## config.mk

```make
export PLATFORM = asap7
export DESIGN_NAME = store_unit
export DESIGN_NICKNAME = d
export VERILOG_FILES = /design/src/rtl/core_pkg.sv /design/src/rtl/store_align.sv /design/src/rtl/store_unit.sv
export SDC_FILE = /design/constraint.sdc
export NUM_CORES = 1
export LEC_CHECK = 0
export BUFFER_PORTS_ARGS = -buffer_cell BUFx2_ASAP7_75t_R
export CORE_MARGIN = 0.5
export CORE_UTILIZATION = 53
export CORNER = WC
export CTS_CLUSTER_DIAMETER = 10
export DETAILED_ROUTE_END_ITERATION = 10
export PLACE_DENSITY_LB_ADDON = 0.15
export SLEW_MARGIN = 20
export SYNTH_ARGS = -nofsm -noshare
export SYNTH_HDL_FRONTEND = slang
export SYNTH_SLANG_ARGS = --single-unit
```

## constraint.sdc

```tcl
# times in ps, capacitances in fF
create_clock -name clk_i -period 460 [get_ports clk_i]
set_clock_uncertainty 10 [all_clocks]
set_input_delay 92 -clock clk_i [delete_from_list [all_inputs] [get_ports clk_i]]
set_output_delay 92 -clock clk_i [all_outputs]
set_load 2 [all_outputs]
```

## src/rtl/core_pkg.sv

```systemverilog
// -----------------------------------------------------------------------------
// core_pkg
// Shared core constants, memory-control codes and the store-unit state type.
//
// Contents:
//   DATA_WIDTH         core data bus width (32 or 64)
//   MEM_CTRL_WIDTH     width of the memory-control code carried from EXE
//   ADDR_OFFSET_WIDTH  byte-offset bits within one data bus word
//   MEM_NOP/MEM_WB/MEM_WH/MEM_WW/MEM_WD  memory-control codes (stores)
//   store_state_t      IDLE / REQ / WAIT_ACK
// -----------------------------------------------------------------------------
package core_pkg;

    localparam int DATA_WIDTH        = 32;
    localparam int MEM_CTRL_WIDTH    = 4;
    localparam int ADDR_OFFSET_WIDTH = $clog2(DATA_WIDTH / 8);

    // Codes below 4'h8 belong to loads / no-op and are not stores.
    localparam logic [MEM_CTRL_WIDTH-1:0] MEM_NOP = 4'h0;
    localparam logic [MEM_CTRL_WIDTH-1:0] MEM_WB  = 4'h8;
    localparam logic [MEM_CTRL_WIDTH-1:0] MEM_WH  = 4'h9;
    localparam logic [MEM_CTRL_WIDTH-1:0] MEM_WW  = 4'hA;
    localparam logic [MEM_CTRL_WIDTH-1:0] MEM_WD  = 4'hB;

    typedef enum logic [1:0] {
        IDLE     = 2'd0,
        REQ      = 2'd1,
        WAIT_ACK = 2'd2
    } store_state_t;

endpackage : core_pkg

```

## src/rtl/store_align.sv

```systemverilog
// -----------------------------------------------------------------------------
// store_align
// Combinational store formatter: replicates the right-aligned store data
// across all byte lanes, builds the byte enables for the addressed lanes and
// flags misaligned or unsupported store codes.
//
// Ports:
//   i_off          byte offset of the store within the bus word
//   i_ctrl         store width code (MEM_WB/MEM_WH/MEM_WW/MEM_WD)
//   i_data         right-aligned store data
//   o_data         lane-replicated write data
//   o_be           byte enables
//   o_misalign     offset not a multiple of the access size
//   o_unsupported  code is not a store this bus width can perform
// -----------------------------------------------------------------------------
module store_align
    import core_pkg::*;
#(
    parameter int DATA_WIDTH = core_pkg::DATA_WIDTH,
    localparam int BE_W      = DATA_WIDTH / 8,
    localparam int OFF_W     = $clog2(BE_W)
) (
    input  logic [OFF_W-1:0]          i_off,
    input  logic [MEM_CTRL_WIDTH-1:0] i_ctrl,
    input  logic [DATA_WIDTH-1:0]     i_data,
    output logic [DATA_WIDTH-1:0]     o_data,
    output logic [BE_W-1:0]           o_be,
    output logic                      o_misalign,
    output logic                      o_unsupported
);

    always_comb begin
        // NOTE: every output gets a default before the case so no path leaves
        // one unassigned, which would otherwise infer a latch.
        o_data        = '0;
        o_be          = '0;
        o_misalign    = 1'b0;
        o_unsupported = 1'b0;
        case (i_ctrl)
            MEM_WB: begin
                o_data = {BE_W{i_data[7:0]}};
                o_be   = BE_W'(1) << i_off;
            end
            MEM_WH: begin
                o_data     = {(BE_W/2){i_data[15:0]}};
                o_be       = BE_W'(2'b11) << i_off;
                o_misalign = i_off[0];
            end
            MEM_WW: begin
                o_data     = {(BE_W/4){i_data[31:0]}};
                o_be       = BE_W'(4'hF) << i_off;
                o_misalign = |i_off[1:0];
            end
            MEM_WD: begin
                // A doubleword only exists on a 64-bit bus.
                if (DATA_WIDTH == 64) begin
                    o_data     = i_data;
                    o_be       = '1;
                    o_misalign = |i_off;
                end else begin
                    o_unsupported = 1'b1;
                end
            end
            default: o_unsupported = 1'b1;
        endcase
    end

endmodule : store_align

```

## src/rtl/store_unit.sv

```systemverilog
// -----------------------------------------------------------------------------
// store_unit
// Data-memory write initiator for stores. Accepts one store from EXE, formats
// it into byte lanes and issues a single write on the req/gnt/ack interface,
// holding ready_o low until the write completes.
//
// Optional build macro: STORE_TIMEOUT_EN
//   When defined, WAIT_ACK gives up after TIMEOUT_CYCLES cycles, pulses err_o
//   and returns to IDLE. When undefined, err_o is tied low.
//
// Ports:
//   clk_i, rstn_i   clock, asynchronous active-low reset
//   valid_i/ready_o EXE store handshake (ready_o high only in IDLE)
//   addr_i          store byte address
//   wdata_i         right-aligned store data
//   mem_ctrl_i      store width code
//   d_m_req_o       write request, held until gnt
//   d_m_gnt_i       request accepted by memory
//   d_m_ack_i       write completed
//   d_m_addr_o      word-aligned address
//   d_m_wdata_o     lane-aligned write data
//   d_m_be_o        byte enables
//   done_o          one-cycle pulse, store completed
//   misalign_o      one-cycle pulse, store rejected as misaligned
//   err_o           one-cycle pulse, ack timeout
// -----------------------------------------------------------------------------
module store_unit
    import core_pkg::*;
#(
    parameter int DATA_WIDTH     = core_pkg::DATA_WIDTH,
    parameter int ADDR_WIDTH     = DATA_WIDTH,
    parameter int TIMEOUT_CYCLES = 64,
    localparam int BE_W          = DATA_WIDTH / 8,
    localparam int OFF_W         = $clog2(BE_W)
) (
    input  logic                      clk_i,
    input  logic                      rstn_i,
    input  logic                      valid_i,
    output logic                      ready_o,
    input  logic [ADDR_WIDTH-1:0]     addr_i,
    input  logic [DATA_WIDTH-1:0]     wdata_i,
    input  logic [MEM_CTRL_WIDTH-1:0] mem_ctrl_i,
    output logic                      d_m_req_o,
    input  logic                      d_m_gnt_i,
    input  logic                      d_m_ack_i,
    output logic [ADDR_WIDTH-1:0]     d_m_addr_o,
    output logic [DATA_WIDTH-1:0]     d_m_wdata_o,
    output logic [BE_W-1:0]           d_m_be_o,
    output logic                      done_o,
    output logic                      misalign_o,
    output logic                      err_o
);

    store_state_t          r_state;
    logic                  r_req;
    logic                  r_done;
    logic                  r_misalign;
    logic [ADDR_WIDTH-1:0] r_addr;
    logic [DATA_WIDTH-1:0] r_wdata;
    logic [BE_W-1:0]       r_be;

    logic [DATA_WIDTH-1:0] w_lane_data;
    logic [BE_W-1:0]       w_be;
    logic                  w_misalign;
    logic                  w_unsupported;

`ifdef STORE_TIMEOUT_EN
    localparam int CNT_W = $clog2(TIMEOUT_CYCLES + 1);
    logic [CNT_W-1:0] r_cnt;
    logic             r_err;
`endif

    store_align #(
        .DATA_WIDTH (DATA_WIDTH)
    ) u_align (
        .i_off         (addr_i[OFF_W-1:0]),
        .i_ctrl        (mem_ctrl_i),
        .i_data        (wdata_i),
        .o_data        (w_lane_data),
        .o_be          (w_be),
        .o_misalign    (w_misalign),
        .o_unsupported (w_unsupported)
    );

    always_ff @(posedge clk_i or negedge rstn_i) begin
        if (!rstn_i) begin
            r_state    <= IDLE;
            r_req      <= 1'b0;
            r_done     <= 1'b0;
            r_misalign <= 1'b0;
            r_addr     <= '0;
            r_wdata    <= '0;
            r_be       <= '0;
`ifdef STORE_TIMEOUT_EN
            r_cnt      <= '0;
            r_err      <= 1'b0;
`endif
        end else begin
            // NOTE: non-blocking assignments throughout so every register
            // samples the pre-edge values; the pulse defaults below are then
            // safely overridden by later assignments in the same edge.
            r_done     <= 1'b0;
            r_misalign <= 1'b0;
`ifdef STORE_TIMEOUT_EN
            r_err      <= 1'b0;
`endif
            case (r_state)
                IDLE: begin
                    // Unsupported codes are consumed with no request and no pulse.
                    if (valid_i && !w_unsupported) begin
                        if (w_misalign) begin
                            r_misalign <= 1'b1;
                        end else begin
                            r_addr  <= {addr_i[ADDR_WIDTH-1:OFF_W], {OFF_W{1'b0}}};
                            r_wdata <= w_lane_data;
                            r_be    <= w_be;
                            r_req   <= 1'b1;
                            r_state <= REQ;
                        end
                    end
                end
                REQ: begin
                    // ack without gnt is meaningless here and is ignored.
                    if (d_m_gnt_i) begin
                        r_req <= 1'b0;
                        if (d_m_ack_i) begin
                            r_done  <= 1'b1;
                            r_state <= IDLE;
                        end else begin
                            r_state <= WAIT_ACK;
`ifdef STORE_TIMEOUT_EN
                            r_cnt   <= '0;
`endif
                        end
                    end
                end
                WAIT_ACK: begin
                    if (d_m_ack_i) begin
                        r_done  <= 1'b1;
                        r_state <= IDLE;
                    end
`ifdef STORE_TIMEOUT_EN
                    else if (r_cnt == CNT_W'(TIMEOUT_CYCLES - 1)) begin
                        r_err   <= 1'b1;
                        r_state <= IDLE;
                    end else begin
                        r_cnt <= r_cnt + 1'b1;
                    end
`endif
                end
                default: r_state <= IDLE;
            endcase
        end
    end

    assign ready_o     = (r_state == IDLE);
    assign d_m_req_o   = r_req;
    assign d_m_addr_o  = r_addr;
    assign d_m_wdata_o = r_wdata;
    assign d_m_be_o    = r_be;
    assign done_o      = r_done;
    assign misalign_o  = r_misalign;
`ifdef STORE_TIMEOUT_EN
    assign err_o       = r_err;
`else
    assign err_o       = 1'b0;
`endif

endmodule : store_unit

```

==> results of run 1 <==
-- worst reg2reg max path, stage delays in order (launching register included) --
cell and delay (ps):
DFFASRHQNx1 107, AND2x4 43, AND5x2 80, BUFx6f 63, AND4x2 65, AO21x1 25
-- final timing paths --
| kind | startpoint | to | slack, ps | cells past startpoint |
|---|---|---|---|---|
| min in group clk_i | d_m_ack_i | done_o$_DFF_PN0_ | 21 | 2 |
| max in group asynchronous | rstn_i | d_m_wdata_o[17]$_DFFE_PN0P_ | 301 | 2 |
| hold reg to reg | d_m_req_o$_DFFE_PN0P_ | d_m_req_o$_DFFE_PN0P_ | 75 | 1 |
| setup reg to reg | r_state[0]$_DFFE_PN0P_ | d_m_addr_o[27]$_DFFE_PN0P_ | 41 | 5 |
| hold / removal | rstn_i | d_m_wdata_o[23]$_DFFE_PN0P_ | 4 | 1 |
| setup / recovery | r_state[0]$_DFFE_PN0P_ | d_m_addr_o[27]$_DFFE_PN0P_ | 41 | 5 |
-- cells in the final DEF, fill, tap and decap left out, drive strengths merged --
master     Yosys  routed
BUF           39     174
INV           79      79
DFFASRHQN     71      71
TIEHI          1      71
AO21          56      56
AND4          40      40
OA21          33      33
AO31          27      27
AND2          24      24
AND3          11      11
OA211          9       9
AO222          8       8
OR3            4       4
NAND2          3       3
TIELO          1       3
OAI21          2       2
NOR2           1       1
AND5           1       1
NAND3          1       1
AOI21          1       1
XNOR2          1       1
OA31           1       1
AO221          1       1
-- stage by stage --
step	hold WS (ps)	std cells
CTS	7.15	700
global route	0.873	700
finish	3.57	700
floorplan	53.8	487
detailed placement	74.9	686
global placement	73.8	686
-- cell families (layout without fill, tap and decap cells) --
group / count (synthesis) / in the layout
buffers and inverters: 118 / 253
and+or+nand+nor: 85 / 85
xor gates and xnor gates: 1 / 1
AOI/OAI and AO/OA: 138 / 138
other: 2 / 74
DFF: 71 / 71
-- metal layers --
metal,vias to the layer above,GRT usage [%]
M6,0,0
M4,103,3.75
M7,-,0
M1,1759,-
M2,2528,28.6
M3,389,23.7
M5,0,4.99
-- flip-flops by register name, summed over array words and instances (netlist names) --
name         count
d_m_addr_o      30
d_m_be_o         4
d_m_req_o        1
d_m_wdata_o     32
done_o           1
misalign_o       1
r_state          2
-- final cells by class --
type	count	area (um2)	area share (%)
tie cells	74	3.24	4.25
repair buffers	160	12.1	15.9
flip-flops and latches	71	26.9	35.3
well taps	78	2.27	2.98
inverters	79	3.48	4.57
clock buffers	14	1.62	2.12
multi-input cells	224	26.6	34.9
-- power by group through the flow --
stage / Clock [mW] / Combinational [mW] / Sequential (mW)
detailed placement: 0 / 0.203 / 0.195
CTS: 0.0956 / 0.204 / 0.192
global route: 0.100 / 0.213 / 0.193
floorplan: 0 / 0.138 / 0.193
finish: 0.0955 / 0.203 / 0.191
global placement: 0 / 0.201 / 0.194
==> reports/results.ini, run 1 <==
[outcome]
status = complete, no violations

[placement]
gp_congestion = 0.558
dp.final_hpwl_um = 1010
post_dp_cell_area_um2 = 74.6
portBuffers = 142
place_ws_ps = 27.4

[route]
wl_per_cell_um = 1.95
route.m4.wl_um = 162
drt.antenna.violating_nets = 0
viasPerCell = 6.83
wl_m2_um = 483
wl_m3_um = 643
drtPass1Iterations = 4
routed.top_layer = M5
routed_wirelength_um = 1370
via_count = 4779
first_iter_violations = 113
route.detailed.drc = 0

[synth]
yosys.area_share.adder_pct = 0
synthXorXnorAreaFrac_pct = 0.263
ys_warn_count = 1
synth_top_cell_by_area = DFFASRHQNx1
synth_ff_type = DFFASRHQNx1
synth_top_area_share_pct = 44.1
syn_inst = 415
synth_commonest_cells = INVx1 (77), DFFASRHQNx1 (71), AO21x1 (52), AND4x1 (33), OA21x2 (33)
synth_comb_area_leader = compound AO/OA/AOI/OAI gates
synth_cell_types = 33
async_reset_ff_share_pct = 100
synthSimpleGateAreaFrac_pct = 14.1
synth-seq-cells = 71
syn_area_um2 = 61.1
syn_area_per_cell_um2 = 0.147
synth.most_common_cell = INVx1
ys_top_cells_by_area = DFFASRHQNx1 (44%), AO31x2 (10%), AO21x1 (7.4%), INVx1 (5.5%), AND4x1 (5.5%)
synth_compound_area_share_pct = 29.1
ys_seq_area_share_pct = 44.1

[floorplan]
die_w_um = 11.7
ios = 146
core_area_um2 = 113
rows = 39
initial_core_util_pct = 54.3
chipHeight_um = 11.7
dieArea_um2 = 138

[critical_path]
path_max_fanout = 29
worstSetupPathType = flip-flop to flip-flop
cp-end-kind = flip-flop
path_buf_inv = 1
slowest_delay_ps = 107
start_kind = flip-flop
required_ps = 512
slowest_stage = DFFASRHQNx1
cp_top_family = simple AND/OR/NAND/NOR gates
cp_data_arrival_time_ps = 471
crit_chain = AND2x4 -> AND5x2 -> BUFx6f -> AND4x2 -> AO21x1

[sta]
worst_pin_slew_ps = 166
drv_slew = 0
rsz0062_at_grt = no
fmax_mhz = 2390
maxSlewHeadroom_pct = 48.0
finalHoldViolations = 0
period_share_pct = 91.0
fin_ws_ps = 41.4
tns_ps = 0
period_needed_ps = 419
finalSetupViolCount = 0

[clock_tree]
cts_buffers = 9
htree_levels = 3
cts-root-buf = BUFx4
cts.hold.buffers_added = 0
clk_latency_ps = 89
clk_path_buf_depth = 2
postCtsSetupBuffers = 0
cts.sinks = 71
ctsResizeCount = 0
clk_pin_slew_ps = 34
cts_tree = built

[power_and_ir_drop]
pwr-share-comb_pct = 41.5
power_mw = 0.490
p_int_mw = 0.330
p_sw_mw = 0.159
power.leakage_nw = 717
power.share.clock_pct = 19.5
power_frac_seq_pct = 39.1
ir_worst_vdd_mv = 3.23
switching_share_pct = 32.5
p_per_area_mw_per_mm2 = 6430

[global_routing]
track_usage_pct = 12.3
grt_pass1_vias = 4671
grt_pass1_wl_um = 2150
overflow = 0
grt_max_degree = 43

[finish]
fin_area_um2 = 76.2
fill_cells = 601
syn_to_final_growth_pct = 24.7
n_antenna_cell = 0
drive_gt1_share_pct = 47.3
postLayoutCoreUtil_pct = 67.7
finalNetCount = 692

[hold_path]
min-delay-path-class = input port to asynchronous set/reset pin

[job]
maxCapViolCount = 0

(Power assumes the default switching activity.)
==> run 2: changes to the inputs <==
ABC_AREA = 1   (was unset)
CORE_UTILIZATION = 48   (was 53)
SLEW_MARGIN = unset   (was 20)
clock period = 380 ps   (was 460 ps; I/O delays follow)
==> run 2 against run 1 <==
Wire length decreased by 3.4%; worst setup slack got worse by 33 ps; register-to-register slack got worse by 28 ps; critical path type is now flip-flop to output pin; critical path depth decreased by 2; highest routed layer unchanged; largest power group unchanged; largest cell class unchanged.
==> reports/results.ini, run 2 <==
[sta]
finalSetupViolCount = 0  ; unchanged
fmax_mhz = 2690
period_share_pct = 97.8
finalHoldViolations = 0  ; unchanged
period_needed_ps = 372
fin_ws_ps = 8.39  ; was 41.4 ps
tns_ps = 0  ; unchanged
timing.hold.ws_ps = 3.48  ; was 3.57 ps
rsz0062_at_grt = yes  ; was no
maxSlewHeadroom_pct = 38.8  ; was 48.0%
worst_pin_slew_ps = 196  ; was 166 ps
drv_slew = 0  ; unchanged

[critical_path]
slowest_stage = DFFASRHQNx1  ; unchanged
start_kind = flip-flop  ; unchanged
cp_top_family = flip-flops  ; was simple AND/OR/NAND/NOR gates
cp_data_arrival_time_ps = 286  ; was 471 ps
slowest_delay_ps = 101  ; was 107 ps
path_max_fanout = 2  ; was 29
path_buf_inv = 2  ; was 1
required_ps = 294  ; was 512 ps
worstSetupPathType = flip-flop to output pin  ; was flip-flop to flip-flop
crit_chain = NAND2x1 -> INVx2 -> BUFx6f  ; was AND2x4 -> AND5x2 -> BUFx6f -> AND4x2 -> AO21x1
rrSetupSlack_ps = 13  ; was 41 ps
cp-end-kind = output pin  ; was flip-flop

[floorplan]
rows = 41  ; was 39
dieArea_um2 = 150  ; was 138 um2
die_w_um = 12.3  ; was 11.7 um
initial_core_util_pct = 49.1  ; was 54.3%
chipHeight_um = 12.3  ; was 11.7 um
core_area_um2 = 124  ; was 113 um2
ios = 146  ; unchanged

[power_and_ir_drop]
power.leakage_nw = 872  ; was 717 nW
switching_share_pct = 36.7  ; was 32.5%
pwr-share-comb_pct = 39.7  ; was 41.5%
p_sw_mw = 0.184  ; was 0.159 mW
power_frac_seq_pct = 37.3  ; was 39.1%
ir_worst_vdd_mv = 3.18  ; was 3.23 mV
power.share.clock_pct = 23.0  ; was 19.5%
p_per_area_mw_per_mm2 = 6030  ; was 6430 mW/mm2
p_int_mw = 0.316  ; was 0.330 mW

[clock_tree]
clk_latency_ps = 90  ; was 89 ps
cts-root-buf = BUFx4  ; unchanged
cts_buffers = 9  ; unchanged
cts.sinks = 71  ; unchanged
clk_path_buf_depth = 2  ; unchanged
clk_pin_slew_ps = 33  ; was 34 ps
cts_tree = built  ; unchanged
htree_levels = 3  ; unchanged

[synth]
synth-seq-cells = 71  ; unchanged
ys_top_cells_by_area = DFFASRHQNx1 (44%), OAI21x1 (26%), INVx1 (9.9%), OAI22x1 (3.8%), NOR2x1 (3.0%)  ; was DFFASRHQNx1 (44%), AO31x2 (10%), AO21x1 (7.4%), INVx1 (5.5%), AND4x1 (5.5%)
synth_commonest_cells = INVx1 (137), OAI21x1 (136), DFFASRHQNx1 (71), NOR2x1 (21), OAI22x1 (16)  ; was INVx1 (77), DFFASRHQNx1 (71), AO21x1 (52), AND4x1 (33), OA21x2 (33)
synth_cell_types = 26  ; was 33
ys_warn_count = 1  ; unchanged
syn_inst = 459  ; was 415
syn_area_um2 = 60.8  ; was 61.1 um2
ys_seq_area_share_pct = 44.3  ; was 44.1%
syn_area_per_cell_um2 = 0.132  ; was 0.147 um2
async_reset_ff_share_pct = 100  ; unchanged
synth_top_area_share_pct = 44.3  ; was 44.1%
synth_ff_type = DFFASRHQNx1  ; unchanged
synth_top_cell_by_area = DFFASRHQNx1  ; unchanged
synth.most_common_cell = INVx1  ; unchanged

[finish]
syn_to_final_growth_pct = 36.5  ; was 24.7%
layout_commonest_cell = BUFx2  ; unchanged
drive_gt1_share_pct = 33.6  ; was 47.3%
postLayoutCoreUtil_pct = 67.1  ; was 67.7%
finalNetCount = 805  ; was 692
n_antenna_cell = 0  ; unchanged
mostFrequentLayoutCells = BUFx2 (195), INVx1 (136), OAI21x1 (136), DFFASRHQNx1 (71), TIEHIx1 (71)  ; was BUFx2 (151), INVx1 (77), DFFASRHQNx1 (71), TIEHIx1 (71), AO21x1 (52)
finalNonFillerCells = 817  ; was 700
largest_register_ffs = 32  ; unchanged

[outcome]
status = complete, no violations  ; unchanged

[route]
routed_wirelength_um = 1320  ; was 1370 um
viasPerCell = 6.09  ; was 6.83
route.detailed.drc = 0  ; unchanged
via_count = 4979  ; was 4779
first_iter_violations = 106  ; was 113
drt.antenna.violating_nets = 0  ; unchanged
wl_per_cell_um = 1.61  ; was 1.95 um
drtPass1Iterations = 4  ; unchanged

[placement]
gp_congestion = 0.551  ; was 0.558
place_ws_ps = -7.51  ; was 27.4 ps
placedCellCount = 767  ; was 686
dp.final_hpwl_um = 1020  ; was 1010 um
portBuffers = 142  ; unchanged

[hold_path]
min-delay-path-class = input port to asynchronous set/reset pin  ; unchanged

[job]
maxCapViolCount = 0  ; unchanged

[global_routing]
grt_pass1_vias = 4911  ; was 4671
grt_max_degree = 72  ; was 43
track_usage_pct = 11.3  ; was 12.3%
grt_pass1_wl_um = 2170  ; was 2150 um
overflow = 0  ; unchanged

[run 2: final timing paths]
kind,cells after the start,endpoint,start
setup / recovery,3,ready_o,r_state[1]$_DFFE_PN0P_
setup reg to reg,6,d_m_wdata_o[22]$_DFFE_PN0P_,r_state[1]$_DFFE_PN0P_
hold reg to reg,1,d_m_req_o$_DFFE_PN0P_,d_m_req_o$_DFFE_PN0P_
hold / removal,2,d_m_addr_o[19]$_DFFE_PN0P_,rstn_i
min in group clk_i,3,d_m_wdata_o[10]$_DFFE_PN0P_,wdata_i[10]
max in group asynchronous,2,d_m_wdata_o[25]$_DFFE_PN0P_,rstn_i
[run 2: routing by layer]
metal | track usage (%) | wire, um | up-vias
M7 | 0 | 0 | -
M6 | 0 | 0 | 0
M5 | 4.66 | 71 | 0
M4 | 3.21 | 136 | 108
M3 | 22.3 | 647 | 356
M2 | 25.5 | 462 | 2625
M1 | - | - | 1890
[run 2: cell type report]
| cell class | instances | area [um2] |
|---|---|---|
| repair buffers | 221 | 17.8 |
| tie cells | 74 | 3.24 |
| inverters | 141 | 6.24 |
| flip-flops and latches | 71 | 26.9 |
| multi-input cells | 214 | 24.8 |
| clock buffers | 14 | 1.62 |
| well taps | 82 | 2.39 |
| fillers | 700 | 40.7 |
[run 2: cell families (layout without fill, tap and decap cells)]
| kind of cell | Yosys count | count (layout) | synth area share [%] |
|---|---|---|---|
| buffers and inverters | 172 | 376 | 14.8 |
| AOI/OAI and AO/OA | 166 | 166 | 32.9 |
| DFF | 71 | 71 | 44.3 |
| and+or+nand+nor | 48 | 48 | 7.87 |
| other | 2 | 74 | 0.144 |
[run 2: timing repair]
item                                    in CTS  in global routing
resized for setup                            0                  4
hold buffers                                32                  3
endpoints found under the setup margin       0                  1
hold endpoints to repair                    33                  3
setup buffers                                0                  1
[run 2: stage by stage]
step                area, um2  power (mW)
global route             83.0       0.522
finish                   83.0       0.501
detailed placement       78.6       0.385
global placement         78.6       0.382
floorplan                64.0       0.317
CTS                      82.6       0.503
[run 2: power groups by stage]
stage / Sequential (mW) / Combinational [mW] / Clock (mW)
final: 0.187 / 0.199 / 0.115
after detailed placement: 0.191 / 0.194 / 0
after floorplan: 0.189 / 0.127 / 0
after global routing: 0.188 / 0.210 / 0.123
after CTS: 0.187 / 0.199 / 0.117
after global placement: 0.190 / 0.191 / 0
[run 2: worst reg2reg max path: cells and delay by family, from the launching register on]
| family | cells | stage delay, ps |
|---|---|---|
| DFF | 1 | 101 |
| and+or+nand+nor | 2 | 83 |
| buffers and inverters | 2 | 91 |
| AOI/OAI and AO/OA | 2 | 52 |
==> run 3: changes to the inputs <==
CORE_UTILIZATION = 53   (was 48)
clock period = 390 ps   (was 380 ps; I/O delays follow)
==> run 3 against run 2 <==
Sequential share of layout area up 0.25 points; non-clock buffer count is 7 lower; sequential power decreased by 3%; largest power group unchanged; worst hold slack improved by 1.4 ps; register-to-register slack better by 20 ps; total power fell by 0.51%; clock power increased by 8%; final cell count fell by 1.3%; worst setup slack better by 7.7 ps; first-iteration DRC count decreased by 50%; critical path type unchanged; largest cell class unchanged.
==> reports/results.ini, run 3 (synthesis gave the netlist of run 2 again) <==
[outcome]
status = complete, no violations  ; unchanged

[power_and_ir_drop]
p_per_area_mw_per_mm2 = 6050  ; was 6030 mW/mm2
power_frac_seq_pct = 36.5  ; was 37.3%
p_int_mw = 0.316  ; about the same
p_sw_mw = 0.182  ; was 0.184 mW
power.leakage_nw = 864  ; was 872 nW
switching_share_pct = 36.5  ; was 36.7%
power.share.clock_pct = 25.0  ; was 23.0%
ir_worst_vdd_mv = 3.33  ; was 3.18 mV
pwr-share-comb_pct = 38.5  ; was 39.7%

[clock_tree]
htree_levels = 3  ; unchanged
clk_latency_ps = 91  ; was 90 ps
clk_pin_slew_ps = 35  ; was 33 ps
cts-root-buf = BUFx4  ; unchanged
cts_buffers = 9  ; unchanged
cts_tree = built  ; unchanged
cts.sinks = 71  ; unchanged
clk_path_buf_depth = 2  ; unchanged

[finish]
n_antenna_cell = 0  ; unchanged
fill_cells = 601  ; was 700
drive_gt1_share_pct = 33.0  ; was 33.6%
syn_to_final_growth_pct = 35.5  ; was 36.5%
layout_commonest_cell = BUFx2  ; unchanged
finalNonFillerCells = 806  ; was 817
mostFrequentLayoutCells = BUFx2 (190), INVx1 (136), OAI21x1 (136), DFFASRHQNx1 (71), TIEHIx1 (71)  ; was BUFx2 (195), INVx1 (136), OAI21x1 (136), DFFASRHQNx1 (71), TIEHIx1 (71)
largest_register_ffs = 32  ; unchanged
finalNetCount = 798  ; was 805

[sta]
maxSlewHeadroom_pct = 50.7  ; was 38.8%
finalSetupViolCount = 0  ; unchanged
rsz0062_at_grt = no  ; was yes
period_share_pct = 95.9
tns_ps = 0  ; unchanged
worst_pin_slew_ps = 158  ; was 196 ps
timing.hold.ws_ps = 4.90  ; was 3.48 ps
period_needed_ps = 374
finalHoldViolations = 0  ; unchanged
fmax_mhz = 2670
drv_slew = 0  ; unchanged

[global_routing]
overflow = 0  ; unchanged
grt_use_m4_pct = 2.33  ; was 3.21%
grt.m3_usage_pct = 24.2  ; was 22.3%
gr-max-usage-layer = M2  ; unchanged
grt_pass1_vias = 4826  ; was 4911
grt_pass1_wl_um = 2110  ; was 2170 um
use_m2_pct = 27.7  ; was 25.5%
grt_max_degree = 33  ; was 72
track_usage_pct = 12.0  ; was 11.3%

[critical_path]
timing.rr.end = d_m_wdata_o[18]$_DFFE_PN0P_  ; was d_m_wdata_o[22]$_DFFE_PN0P_
start_kind = flip-flop  ; unchanged
cp-end-kind = output pin  ; unchanged
rr_worst_depth = 6  ; unchanged
rrSetupSlack_ps = 33  ; was 13 ps
cp_data_arrival_time_ps = 286  ; about the same
required_ps = 302  ; was 294 ps
worstSetupPathType = flip-flop to output pin  ; unchanged
path_max_fanout = 2  ; unchanged
cp-endpoint = ready_o  ; unchanged
critical_path.startpoint = r_state[1]$_DFFE_PN0P_  ; unchanged
rr_startpoint = r_state[1]$_DFFE_PN0P_  ; unchanged

[floorplan]
chipHeight_um = 11.7  ; was 12.3 um
ios = 146  ; unchanged
rows = 39  ; was 41
core_area_um2 = 112  ; was 124 um2
initial_core_util_pct = 54.3  ; was 49.1%
die_w_um = 11.7  ; was 12.3 um
dieArea_um2 = 137  ; was 150 um2

[placement]
gp_congestion = 0.545  ; was 0.551
placedCellCount = 758  ; was 767
dp.final_hpwl_um = 1010  ; was 1020 um
portBuffers = 142  ; unchanged

[route]
viasPerCell = 6.05  ; was 6.09
routed_wirelength_um = 1290  ; was 1320 um
via_count = 4880  ; was 4979
wl_per_cell_um = 1.60  ; was 1.61 um
drtPass1Iterations = 3  ; was 4
drt.antenna.violating_nets = 0  ; unchanged
first_iter_violations = 53  ; was 106
route.detailed.drc = 0  ; unchanged

[hold_path]
min-delay-path-class = input port to flip-flop  ; was input port to asynchronous set/reset pin
holdCritStartpoint = wdata_i[14]

[job]
maxCapViolCount = 0  ; unchanged

-- run 3: cell count changes in the layout (fill, tap and decap cells not counted), sizes merged --
| cell | change |
|---|---|
| INV | +1 |
| BUF | -8 |
-- run 3: how the worst min path moves through the flow --
stage / endpoint / slack (ps) / cells after the start
floorplan: d_m_addr_o[10]$_DFFE_PN0P_ / 40 / 0
detailed placement: d_m_req_o$_DFFE_PN0P_ / 77 / 1
global placement: d_m_req_o$_DFFE_PN0P_ / 76 / 1
CTS: d_m_addr_o[31]$_DFFE_PN0P_ / 0.08 / 3
finish: d_m_wdata_o[14]$_DFFE_PN0P_ / 5 / 3
global route: d_m_wdata_o[14]$_DFFE_PN0P_ / 1 / 3
-- run 3: what timing repair did --
item                                    CTS  global route
hold buffers                             31             2
hold endpoints to repair                 60             2
resized for setup                         0             1
endpoints found under the setup margin    0             1
setup buffers                             0             1
-- run 3: final cells by class --
class / count / area [um2] / area share (%)
sequential: 71 / 26.9 / 32.7
multi-input combinational: 214 / 24.8 / 30.1
clock inverter: 1 / 0.0875 / 0.106
tap: 78 / 2.27 / 2.76
clock buffer: 13 / 1.74 / 2.11
timing repair buffer: 214 / 17.1 / 20.7
tie: 74 / 3.24 / 3.93
inverter: 141 / 6.24 / 7.57
-- run 3: power by group through the flow --
| stage | registers, mW | logic [mW] | clock network, mW |
|---|---|---|---|
| after floorplan | 0.184 | 0.124 | 0 |
| after global routing | 0.183 | 0.203 | 0.130 |
| after detailed placement | 0.186 | 0.188 | 0 |
| after CTS | 0.182 | 0.192 | 0.125 |
| after global placement | 0.185 | 0.185 | 0 |
| final | 0.182 | 0.192 | 0.124 |
-- run 3: critical path, stage by stage, from the launching register on --
cell,delay [ps]
DFFASRHQNx1,102
NAND2x1,37
INVx2,19
BUFx2,36
-- run 3: stage by stage --
stage          worst slack, ps  area [um2]  utilization (%)  power, mW
3_5_place_dp             -11.8        78.1             69.7      0.374
5_1_grt                   3.67        82.4             73.6      0.516
3_3_place_gp            0.0831        78.1             69.7      0.370
4_1_cts                   1.20        82.2             73.3      0.500
2_1_floorplan             2.77        64.0                -      0.308
6_report                  16.1        82.4             73.6      0.498
-- run 3: layer usage --
metal | wire, um | up-vias
M1 | - | 1876
M6 | 0 | 0
M3 | 650 | 324
M2 | 454 | 2580
M7 | 0 | -
M4 | 114 | 100
M5 | 70 | 0
